===== config.mk =====
export PLATFORM = ihp-sg13g2
export DESIGN_NAME = pipe_hazard_ctrl
export DESIGN_NICKNAME = d
export VERILOG_FILES = /design/src/rtl/pipe_ctrl_pkg.sv /design/src/rtl/pipe_mem_fsm.sv /design/src/rtl/pipe_hazard_ctrl.sv
export SDC_FILE = /design/constraint.sdc
export NUM_CORES = 1
export LEC_CHECK = 0
export BUFFER_PORTS_ARGS = -buffer_cell sg13g2_buf_2
export CAP_MARGIN = 20
export CORE_ASPECT_RATIO = 1.4
export CORE_MARGIN = 22
export CORE_UTILIZATION = 52
export DETAILED_ROUTE_END_ITERATION = 10
export PLACE_DENSITY = 0.84
export SYNTH_ARGS = -nofsm -noshare
export SYNTH_HDL_FRONTEND = slang
export SYNTH_SLANG_ARGS = --single-unit

===== constraint.sdc =====
create_clock -name CLK -period 2.85 [get_ports CLK]
set_input_delay 0.285 -clock CLK [delete_from_list [all_inputs] [get_ports CLK]]
set_output_delay 0.285 -clock CLK [all_outputs]
set_load 0.02 [all_outputs]

===== src/rtl/pipe_ctrl_pkg.sv =====
// Shared types and constants for the pipeline hazard / memory-stall controller.
package pipe_ctrl_pkg;

    typedef enum logic [1:0] {
        IDLE = 2'd0,
        BUSY = 2'd1,
        DONE = 2'd2
    } mem_state_t;

    localparam logic [1:0] FWD_RF  = 2'b00;
    localparam logic [1:0] FWD_WB  = 2'b01;
    localparam logic [1:0] FWD_MEM = 2'b10;

endpackage


===== src/rtl/pipe_mem_fsm.sv =====
// Data-memory handshake sequencer: request, ack/timeout, one-cycle release.
//   state | meaning
//   IDLE  | no access; a memory op in M stalls and requests at the next edge
//   BUSY  | request outstanding; wait for ack or timeout
//   DONE  | access finished; pipeline advances this cycle
module pipe_mem_fsm
    import pipe_ctrl_pkg::*;
#(
    parameter int TIMEOUT = 16
) (
    input  logic clk,
    input  logic clr,
    input  logic mop,
    input  logic mem_ack,
    output logic mem_req,
    output logic mem_err,
    output logic mstall
);

    localparam int TW = $clog2(TIMEOUT);
    localparam logic [TW-1:0] TMO_LAST = TW'(TIMEOUT - 1);

    mem_state_t    state_q, state_d;
    logic [TW-1:0] tmo_q, tmo_d;
    logic          mem_req_q, mem_req_d;
    logic          mem_err_q, mem_err_d;

    always_ff @(negedge clk or posedge clr) begin
        if (clr) begin
            state_q   <= IDLE;
            tmo_q     <= '0;
            mem_req_q <= 1'b0;
            mem_err_q <= 1'b0;
        end else begin
            state_q   <= state_d;
            tmo_q     <= tmo_d;
            mem_req_q <= mem_req_d;
            mem_err_q <= mem_err_d;
        end
    end

    always_comb begin
        state_d   = state_q;
        tmo_d     = tmo_q;
        mem_req_d = mem_req_q;
        mem_err_d = mem_err_q;
        mstall    = 1'b0;
        case (state_q)
            IDLE: begin
                mstall = mop;
                if (mop) begin
                    state_d   = BUSY;
                    tmo_d     = '0;
                    mem_req_d = 1'b1;
                end
            end
            BUSY: begin
                mstall = 1'b1;
                // ack on the last allowed cycle still counts as success
                if (mem_ack) begin
                    state_d   = DONE;
                    mem_req_d = 1'b0;
                end else if (tmo_q == TMO_LAST) begin
                    state_d   = DONE;
                    mem_req_d = 1'b0;
                    mem_err_d = 1'b1;
                end else begin
                    tmo_d = tmo_q + TW'(1);
                end
            end
            DONE: begin
                state_d = IDLE;
            end
            default: begin
                state_d   = IDLE;
                mem_req_d = 1'b0;
            end
        endcase
    end

    assign mem_req = mem_req_q;
    assign mem_err = mem_err_q;

endmodule


===== src/rtl/pipe_hazard_ctrl.sv =====
// Hazard controller for the 5-stage core: operand forwarding, load-use bubbles,
// memory-access freeze and a saturating stall counter. Falling-edge clocked.
module pipe_hazard_ctrl
    import pipe_ctrl_pkg::*;
#(
    parameter int REG_BITS  = 5,
    parameter int TIMEOUT   = 16,
    parameter int CNT_WIDTH = 16
) (
    input  logic                 CLK,
    input  logic                 CLR,
    input  logic [REG_BITS-1:0]  RA1_D,
    input  logic [REG_BITS-1:0]  RA2_D,
    input  logic [REG_BITS-1:0]  RA1_E,
    input  logic [REG_BITS-1:0]  RA2_E,
    input  logic [REG_BITS-1:0]  WRITE_REG_E,
    input  logic                 REG_WRITE_E,
    input  logic                 MEM_TO_REG_E,
    input  logic [REG_BITS-1:0]  WRITE_REG_M,
    input  logic                 REG_WRITE_M,
    input  logic                 MEM_TO_REG_M,
    input  logic                 MEM_WRITE_M,
    input  logic [REG_BITS-1:0]  WRITE_REG_W,
    input  logic                 REG_WRITE_W,
    input  logic                 MEM_ACK,
    output logic                 STALL_F,
    output logic                 STALL_D,
    output logic                 STALL_E,
    output logic                 STALL_M,
    output logic                 FLUSH_E,
    output logic [1:0]           FWD_A_E,
    output logic [1:0]           FWD_B_E,
    output logic                 MEM_REQ,
    output logic                 MEM_ERR,
    output logic [CNT_WIDTH-1:0] STALL_CNT
);

    logic                 mop;
    logic                 mstall;
    logic                 lu;
    logic [CNT_WIDTH-1:0] stall_cnt_q, stall_cnt_d;

    // r0 is hardwired zero, so a zero destination never produces a hazard
    function automatic logic [1:0] fwd_sel(
        input logic [REG_BITS-1:0] ra,
        input logic [REG_BITS-1:0] wr_m,
        input logic                rw_m,
        input logic [REG_BITS-1:0] wr_w,
        input logic                rw_w
    );
        logic [1:0] sel;
        sel = FWD_RF;
        if (rw_m && (wr_m != '0) && (wr_m == ra)) begin
            sel = FWD_MEM;
        end else if (rw_w && (wr_w != '0) && (wr_w == ra)) begin
            sel = FWD_WB;
        end
        return sel;
    endfunction

    assign mop = MEM_TO_REG_M | MEM_WRITE_M;

    pipe_mem_fsm #(
        .TIMEOUT (TIMEOUT)
    ) u_mem_fsm (
        .clk     (CLK),
        .clr     (CLR),
        .mop     (mop),
        .mem_ack (MEM_ACK),
        .mem_req (MEM_REQ),
        .mem_err (MEM_ERR),
        .mstall  (mstall)
    );

    always_comb begin
        lu = MEM_TO_REG_E && REG_WRITE_E && (WRITE_REG_E != '0)
             && ((WRITE_REG_E == RA1_D) || (WRITE_REG_E == RA2_D));
    end

    always_comb begin
        FWD_A_E = fwd_sel(RA1_E, WRITE_REG_M, REG_WRITE_M, WRITE_REG_W, REG_WRITE_W);
        FWD_B_E = fwd_sel(RA2_E, WRITE_REG_M, REG_WRITE_M, WRITE_REG_W, REG_WRITE_W);
        STALL_F = 1'b0;
        STALL_D = 1'b0;
        STALL_E = 1'b0;
        STALL_M = 1'b0;
        FLUSH_E = 1'b0;
        // memory freeze outranks load-use so the waiting load is not bubbled away
        if (CLR) begin
            FLUSH_E = 1'b1;
        end else if (mstall) begin
            STALL_F = 1'b1;
            STALL_D = 1'b1;
            STALL_E = 1'b1;
            STALL_M = 1'b1;
        end else if (lu) begin
            STALL_F = 1'b1;
            STALL_D = 1'b1;
            FLUSH_E = 1'b1;
        end
    end

    always_comb begin
        stall_cnt_d = stall_cnt_q;
        if (STALL_F && (stall_cnt_q != '1)) begin
            stall_cnt_d = stall_cnt_q + CNT_WIDTH'(1);
        end
    end

    always_ff @(negedge CLK or posedge CLR) begin
        if (CLR) begin
            stall_cnt_q <= '0;
        end else begin
            stall_cnt_q <= stall_cnt_d;
        end
    end

    assign STALL_CNT = stall_cnt_q;

endmodule


* Word level (Yosys, flattened, before mapping)
Index checks and enable logic that the tools add are counted.
** Word-level totals
- Flip-flop bits (word level) :: 24
- Input bits :: 44
- Output and inout port bits :: 27
- Logic and storage cells :: 68
** Operators by class
- Add/subtract/negate cells :: 2
- Equality and inequality tests :: 14
- Mux-type cells :: 24
- Bitwise operators :: 3
- Reduce and logical (&&, ||, !) cells :: 20
** Operator list (number)
- $eq 5x5->1 :: 6
- $add 16x1->16 const B :: 1
- $ne 16x16->1 const B :: 1
- $reduce_bool 5->1 :: 3
- $mux 1 :: 12
- $mux 4 :: 3
- $logic_and 1x1->1 :: 10
- $mux 2 :: 5
- $pmux 4 s2 :: 1
- $reduce_and 3->1 :: 2
- $add 4x1->4 const B :: 1
- $eq 4x4->1 const B :: 1
- $ne 2x2->1 const B :: 2
- $pmux 2 s2 :: 1
- $reduce_and 4->1 :: 1
- $ne 3x2->1 const B :: 1
- $pmux 1 s3 :: 1
- $eq 2x1->1 const B :: 1
- $eq 2x2->1 const B :: 1
- $logic_not 2->1 :: 1
- $ne 2x1->1 const B :: 1
- $not 1->1 :: 2
- $pmux 1 s2 :: 1
- $reduce_and 2->1 :: 1
- other kinds (3) :: 3

* Depth between registers and ports, before layout
Gate-level depths: netlist of the first run.
- Depth after elaboration :: 7
- Depth in mapped cells :: 8
- Mapped depth without buffers :: 6

* By module
From an unflattened synthesis of the first run, not the netlist that was laid out.
** Second synthesis, totals
- Cells, all modules :: 180
- Area, all modules :: 2928.4 um^2
** Modules (own cells, without submodules)
- pipe_hazard_ctrl :: instances 1, cells each 134, area an instance 2128.3 um^2, seq. area each 783.8 um^2
- pipe_mem_fsm :: instances 1, cells each 46, area an instance 800.2 um^2, seq. area each 391.9 um^2

==> results.cfg, run 1 <==
[logic_synthesis]
ys_seq_area_share_pct = 41.4
synth_cell_types = 30
avgSynthCellArea_um2 = 16.9
yosysTopAreaCell = dfrbpq_1
syn_nets = 212
syn_area_um2 = 2840
yosys_warnings = 1
netlist_instances = 168
synthTopCellsByArea = dfrbpq_1, xor2_1, xnor2_1
synth_top_area_share_pct = 41.4
yosys_register_bits = 24

[sta]
hold_violations = 0
rsz0062_at_grt = false
setup_viol = 0
tightest_slew_ps = 245
hold_ws_ps = 281
fin_setup_tns_ps = 0
slew_violations = 0
drv_fanout = 0
fin_worst_skew_ps = 10.7
slew_headroom_pct = 90.2

[final_layout]
register_area_um2 = 1180
area_growth_syn_to_layout_pct = 28.9
utilization_pct = 71.1
drive_gt1_share_pct = 33.0
multi_input_area_um2 = 1550
diodes = 0
final_nets = 313
fillers = 259

[worst_hold_path]
hold_path.class = flip-flop to flip-flop

[worst_setup_path]
crit_type = flip-flop to primary output
start_kind = flip-flop
path_cells = nor3_2, or2_2, o21ai_1, and2_1, buf_2
crit_family = simple AND/OR/NAND/NOR gates
crit_path_top_delay_cell = dfrbpq_1
arrival_ps = 2440
end_kind = primary output
critPathMaxStageDelay_ps = 240
critPathBufInv = 1
worst-path-max-fanout = 6
crit_required_ps = 2570

[global_routing]
grt_pass1_vias = 1473
antenna_found_initial = 0
grt_pass1_wl_um = 9860
grt-ovfl-total = 0
grt_max_degree = 9
track_usage_pct = 6.73

[routing]
drtPass1Iterations = 4
wl_metal2_um = 3880
route.metal4.wl_um = 146
routed-wl-metal3_um = 2700
wirelength_um = 6730
via_count = 1450
first_iter_violations = 60
drc = 0
ant_nets = 0
wl_per_cell_um = 25.2
viasPerCell = 5.43

[clocking]
clk_latency_ps = 200
ctsHtreeMaxLevel = 2
cts_root_buf = buf_4
clkTransAtPathRegs_ps = 30
cts_max_path_buffers = 2
clock_sinks = 24
cts_tree = done
cts_setup_buffers = 0
numCtsBuffers = 5

[power_and_ir_drop]
leakage_nw = 112
comb_power_share_pct = 26.3
pwr-share-clk_pct = 18.0
power_frac_seq_pct = 55.7
p_sw_share_pct = 30.5
p_per_area_nw_per_um2 = 323
p_switching_uw = 360
ir_worst_vdd_mv = 2.44
internal_power_uw = 821

[floorplanning]
rows = 22
start_util_pct = 55.1
core_area_um2 = 5150
taps = 0
chipWidth_um = 106
die_area_um2 = 14000
ios = 71
die_h_um = 131

[job]
cap_violations = 0

[run_status]
status = complete, no violations

[placed_design]
dp.final_hpwl_um = 5590
io_buffers = 70
place_congestion = 0.610
[cell families after synthesis]
group / count (synthesis) / share of synthesized area, %
and+or+nand+nor: 62 / 23.3
AOI/OAI and AO/OA: 22 / 8.05
muxes: 2 / 1.28
DFF: 24 / 41.4
xor gates and xnor gates: 43 / 22.0
buffers and inverters: 15 / 3.96
[worst register-to-register path: stages, from the launching register on]
cell      delay (ps)
dfrbpq_1         240
nor3_2            80
or2_2            170
a221oi_1         210
nand2b_2         170
nor4_1           230
xor2_1           160
[registers in the layout, indices dropped and copies added (netlist names)]
name	cells
STALL_CNT	16
u_mem_fsm.mem_err	1
u_mem_fsm.tmo_q	4
u_mem_fsm.mem_req	1
u_mem_fsm.state_q	2
[final timing paths]
kind / from / end / slack (ps) / depth (start not counted)
setup / recovery: u_mem_fsm.state_q[0]$_DFFE_NP0P_ / STALL_D / 130 / 5
hold / removal: u_mem_fsm.mem_err$_DFFE_NP0P_ / u_mem_fsm.mem_err$_DFFE_NP0P_ / 280 / 1
setup reg to reg: u_mem_fsm.state_q[0]$_DFFE_NP0P_ / STALL_CNT[11]$_DFFE_NP0P_ / 1470 / 6
hold reg to reg: u_mem_fsm.mem_err$_DFFE_NP0P_ / u_mem_fsm.mem_err$_DFFE_NP0P_ / 280 / 1
max in group asynchronous: CLR / u_mem_fsm.tmo_q[0]$_DFFE_NP0P_ / 500 / 4
min in group asynchronous: CLR / STALL_CNT[11]$_DFFE_NP0P_ / 1880 / 2
[metal layers]
metal,GRT usage (%),part of all wire (%),up-vias
Metal1,-,-,793
Metal3,9.25,40,31
Metal5,0,0,-
Metal4,0,2.2,0
Metal2,18.7,58,626
[power by group through the flow]
stage	Clock, mW	Sequential (mW)	Combinational (mW)
floorplan	0.0374	0.684	0.160
finish	0.212	0.658	0.311
detailed placement	0.0374	0.661	0.312
CTS	0.213	0.659	0.314
global route	0.232	0.667	0.338
global placement	0.0374	0.659	0.304
[layout by cell type (no fill, tap or decap), drive strengths merged, types with 3 or more instances in the layout]
cell	synthesis	routed
buf	4	80
or4	5	5
and3	3	3
nand2	8	8
dfrbpq	24	24
or2	4	4
a21o	4	4
nand2b	4	4
nand3	4	4
a21oi	4	4
nor2	9	9
xnor2	13	13
nor3	10	10
nor4	8	8
o21ai	10	10
inv	11	34
and2	3	3
xor2	30	30
[through the flow]
stage	instance area [um2]	setup WS [ps]	total power, mW	std cells
2_1_floorplan	2840	157	0.882	168
3_5_place_dp	3470	-0.853	1.01	240
4_1_cts	3670	18.0	1.19	268
3_3_place_gp	3470	67.0	1.00	240
6_report	3660	129	1.18	267
5_1_grt	3660	30.2	1.24	267
[synthesized netlist by cell type (all sizes together)]
cell type and count:
a21o 4, a21oi 4, a221oi 2, a22oi 2
and2 3, and3 3, buf 4, dfrbpq 24
inv 11, mux2 2, nand2 8, nand2b 4
nand3 4, nand3b 1, nand4 2, nor2 9
nor2b 1, nor3 10, nor4 8, o21ai 10
or2 4, or4 5, xnor2 13, xor2 30
[layout make-up]
class | instances | area share [%]
multi-input cells | 129 | 42.4
flip-flops and latches | 24 | 32.1
repair buffers | 75 | 18.4
clock inverters | 24 | 3.57
clock buffers | 5 | 1.98
inverters | 10 | 1.49
[timing repair]
action                     in CTS  in global routing
hold buffers                    0                  0
setup endpoints to repair       0                  2
gates resized for setup         0                  1
(Power assumes the default switching activity.)
==> run 2: changes to the inputs <==
- CELL_PAD_IN_SITES_DETAIL_PLACEMENT: default -> 0
- CELL_PAD_IN_SITES_GLOBAL_PLACEMENT: default -> 1
- CORE_UTILIZATION: 52 -> 41
- PLACE_DENSITY: 0.84 -> default
- PLACE_DENSITY_LB_ADDON: default -> 0.1
==> results.cfg, run 2 (synthesis gave the netlist of run 1 again) <==
[run_status]
status = complete, no violations

[clocking]
clk_latency_ps = 190
ctsHoldBuffers = 0
clock_sinks = 24
ctsHtreeMaxLevel = 2
cts_max_path_buffers = 2
numCtsBuffers = 5
cts_root_buf = buf_4
cts_tree = done
clkTransAtPathRegs_ps = 30

[placed_design]
dp.final_hpwl_um = 5830
pre_cts_slack_ps = -7.64
place_congestion = 0.530
io_buffers = 70
placed_cells_incl_taps = 242

[worst_setup_path]
end_kind = primary output
crit_family = simple AND/OR/NAND/NOR gates
path_cells = nor3_2, or2_2, o21ai_1, buf_1, and2_1, buf_2
rr_startpoint = STALL_CNT[0]$_DFFE_NP0P_
crit_path_top_delay_cell = dfrbpq_2
crit_type = flip-flop to primary output
crit_start = u_mem_fsm.state_q[0]$_DFFE_NP0P_
critPathBufInv = 2
worst_r2r_path_depth = 7
arrival_ps = 2430
crit_required_ps = 2570
critPathMaxStageDelay_ps = 210
critical_path_depth = 6
start_kind = flip-flop
worst-path-max-fanout = 6

[global_routing]
grt_pass1_vias = 1503
track_usage_pct = 5.85
antenna_found_initial = 0
grt_pass1_wl_um = 9980
grt_max_degree = 9
grt-ovfl-total = 0

[final_layout]
utilization_pct = 55.5
stdcell_count = 269
diodes = 0
final_common_cell = buf_2
area_growth_syn_to_layout_pct = 29.5
final_nets = 315
drive_gt1_share_pct = 33.5
layout_common_cells = buf_2, inv_1, xor2_1
largest_register_ff_count = 16

[worst_hold_path]
hold_path.class = flip-flop to flip-flop
whs_path_depth = 1
hold_start = u_mem_fsm.mem_err$_DFFE_NP0P_

[floorplanning]
chipWidth_um = 114
die_area_um2 = 16300
taps = 0
core_area_um2 = 6620
rows = 25
ios = 71
die_h_um = 142
start_util_pct = 42.9

[power_and_ir_drop]
ir_worst_vdd_mv = 9.29
p_per_area_nw_per_um2 = 319
leakage_nw = 201

[routing]
ant_nets = 0
wl_per_cell_um = 25.1
viasPerCell = 5.40
wirelength_um = 6760
drtPass1Iterations = 4
first_iter_violations = 66
drc = 0
via_count = 1452

[sta]
tightest_slew_ps = 330
drv_fanout = 0
fin_worst_skew_ps = 7.99
hold_violations = 0
fin_ws_ps = 137
slew_violations = 0
slew_headroom_pct = 86.8
setup_viol = 0
rsz0062_at_grt = false

[job]
cap_violations = 0
[run 2: cell count changes in the layout (fill, tap and decap cells not counted), sizes merged]
cell,change
buf,+2
[run 2: path summary, 6_finish.rpt]
check	to	slack, ps
max in group asynchronous	STALL_CNT[6]$_DFFE_NP0P_	670
worst max-delay path	STALL_F	140
worst max register to register	STALL_CNT[2]$_DFFE_NP0P_	1370
worst min register to register	u_mem_fsm.mem_err$_DFFE_NP0P_	280
worst min-delay path	u_mem_fsm.mem_err$_DFFE_NP0P_	280
min in group asynchronous	STALL_CNT[12]$_DFFE_NP0P_	1900
[run 2: cell type report]
cell class	instances	area, um2
Multi-Input combinational cell	129	1550
Clock buffer	5	72.6
Timing Repair Buffer	77	689
Fill cell	387	2940
Inverter	10	54.4
Sequential cell	24	1180
Clock inverter	24	131
[run 2: power breakdown]
group	switching, mW	internal, mW	total [mW]
sequential	0.0644	0.593	0.658
clock	0.113	0.0910	0.204
combinational	0.173	0.140	0.312
total	0.350	0.824	1.17
[run 2: what timing repair did]
item                                    in CTS  in global routing
endpoints found under the setup margin       2                  2
setup buffers                                0                  0
gates resized for setup                      0                  2
[run 2: metrics by stage]
stage / power [mW] / hold WS [ps] / TNS (ps) / area, um2
2_1_floorplan: 0.882 / 283 / 0 / 2840
3_3_place_gp: 1.00 / 274 / 0 / 3480
3_5_place_dp: 1.01 / 278 / -11.9 / 3480
4_1_cts: 1.18 / 286 / 0 / 3670
5_1_grt: 1.25 / 307 / 0 / 3680
6_report: 1.17 / 282 / 0 / 3680
[run 2: metal layers]
layer	routed length, um	GRT usage, %	vias up
Metal5	0	0	-
Metal4	184	0.150	0
Metal3	2190	6.98	35
Metal2	4390	17.7	621
Metal1	-	-	796
==> run 3: changes to the inputs <==
- CORE_ASPECT_RATIO: 1.4 -> default
==> results.cfg, run 3 (synthesis gave the netlist of run 1 again) <==
[floorplanning]
core_area_um2 = 6590
taps = 0
die_h_um = 127
start_util_pct = 43.1
chipWidth_um = 127
die_area_um2 = 16200
ios = 71
rows = 21

[job]
cap_violations = 0

[final_layout]
drive_gt1_share_pct = 32.7
layout_common_cells = buf_2, inv_1, xor2_1
diodes = 0
final_nets = 315
fillers = 391
largest_register_ff_count = 16
final_common_cell = buf_2
final_area_um2 = 3680
area_growth_syn_to_layout_pct = 29.6

[sta]
setup_viol = 0
fin_setup_tns_ps = 0
fin_worst_skew_ps = 10.1
slew_violations = 0
tightest_slew_ps = 238
hold_violations = 0
slew_headroom_pct = 90.5
rsz0062_at_grt = false
drv_fanout = 0

[placed_design]
placed_area_um2 = 3490
dp.final_hpwl_um = 5640
io_buffers = 70
place_congestion = 0.498

[power_and_ir_drop]
pwr-share-clk_pct = 17.5
power_frac_seq_pct = 56.0
ir_worst_vdd_mv = 4.70
leakage_nw = 195
internal_power_uw = 824
p_switching_uw = 348
p_per_area_nw_per_um2 = 319
comb_power_share_pct = 26.5
p_sw_share_pct = 29.7

[worst_setup_path]
start_kind = flip-flop
crit_type = flip-flop to primary output
ff2ff_setup_slack_ps = 1480
path_cells = nor3_2, or2_2, o21ai_1, buf_1, and2_1, buf_2
crit_start = u_mem_fsm.state_q[0]$_DFFE_NP0P_
crit_end = STALL_D
worstReg2RegEnd = STALL_CNT[7]$_DFFE_NP0P_
critPathMaxStageDelay_ps = 240
crit_required_ps = 2570
crit_path_top_delay_cell = dfrbpq_1
arrival_ps = 2470
end_kind = primary output
worst_r2r_path_depth = 7
rr_startpoint = STALL_CNT[0]$_DFFE_NP0P_
worst-path-max-fanout = 6

[routing]
ant_nets = 0
wirelength_um = 6610
drtPass1Iterations = 4
via_count = 1407
wl_per_cell_um = 24.6
drc = 0
viasPerCell = 5.23
first_iter_violations = 53

[global_routing]
grt_pass1_vias = 1453
grt_pass1_wl_um = 9890
grt-ovfl-total = 0
track_usage_pct = 5.59
grt_max_degree = 9
antenna_found_initial = 0

[clocking]
numCtsBuffers = 5
clkTransAtPathRegs_ps = 30
cts_setup_buffers = 0
cts_tree = done
cts_max_path_buffers = 2
ctsHtreeMaxLevel = 2
cts_root_buf = buf_4
clock_sinks = 24
clk_latency_ps = 200

[run_status]
status = complete, no violations

[worst_hold_path]
hold_path.class = flip-flop to flip-flop
run 3: layout make-up:
cell class                 count  area (um2)  area share (%)
multi-input combinational    129        1550            42.2
sequential                    24        1180            32.0
timing repair buffer          77         693            18.8
clock inverter                24         131            3.55
clock buffer                   5        72.6            1.97
inverter                      10        54.4            1.48
run 3: worst max-delay path, delay by kind of cell (launching register included):
kind | cells | cell delay (ps)
and+or+nand+nor | 3 | 340
DFF | 1 | 240
AOI/OAI and AO/OA | 1 | 70
buffers and inverters | 2 | 210
run 3: metal layers:
| metal | wire length (um) | track usage (%) | vias to the layer above |
|---|---|---|---|
| Metal1 | - | - | 798 |
| Metal2 | 4430 | 17.1 | 584 |
| Metal3 | 2080 | 6.62 | 25 |
| Metal4 | 94 | 0 | 0 |
| Metal5 | 0 | 0 | - |
run 3: how the worst min path moves through the flow:
stage                                              start                             end  slack, ps  cells past startpoint
after floorplan           u_mem_fsm.tmo_q[2]$_DFFE_NP0P_  u_mem_fsm.tmo_q[2]$_DFFE_NP0P_        280                      2
after global placement     u_mem_fsm.mem_err$_DFFE_NP0P_   u_mem_fsm.mem_err$_DFFE_NP0P_        270                      1
after detailed placement   u_mem_fsm.mem_err$_DFFE_NP0P_   u_mem_fsm.mem_err$_DFFE_NP0P_        280                      1
after CTS                  u_mem_fsm.mem_err$_DFFE_NP0P_   u_mem_fsm.mem_err$_DFFE_NP0P_        290                      1
after global routing           STALL_CNT[11]$_DFFE_NP0P_       STALL_CNT[11]$_DFFE_NP0P_        300                      1
final                      u_mem_fsm.mem_err$_DFFE_NP0P_   u_mem_fsm.mem_err$_DFFE_NP0P_        290                      1
run 3: stage by stage:
step / hold WS [ps] / power [mW] / instances / worst slack, ps / util [%]
final: 287 / 1.17 / 269 / 91.8 / 55.8
after global routing: 304 / 1.24 / 269 / 7.51 / 55.8
after CTS: 292 / 1.19 / 270 / 2.92 / 55.9
after detailed placement: 283 / 1.01 / 242 / 22.6 / 52.9
after global placement: 275 / 1.01 / 242 / 61.2 / 52.9
after floorplan: 283 / 0.882 / 168 / 157 / -
run 3: power groups by stage:
stage | clock, mW | combinational, mW | sequential [mW]
6_report | 0.206 | 0.310 | 0.656
5_1_grt | 0.232 | 0.343 | 0.668
4_1_cts | 0.209 | 0.319 | 0.658
3_5_place_dp | 0.0374 | 0.316 | 0.661
3_3_place_gp | 0.0374 | 0.312 | 0.658
2_1_floorplan | 0.0374 | 0.160 | 0.684
run 3: timing repair:
action / CTS / global route
endpoints found under the setup margin: 0 / 2
hold buffers: 0 / 0
gates resized for setup: 0 / 1
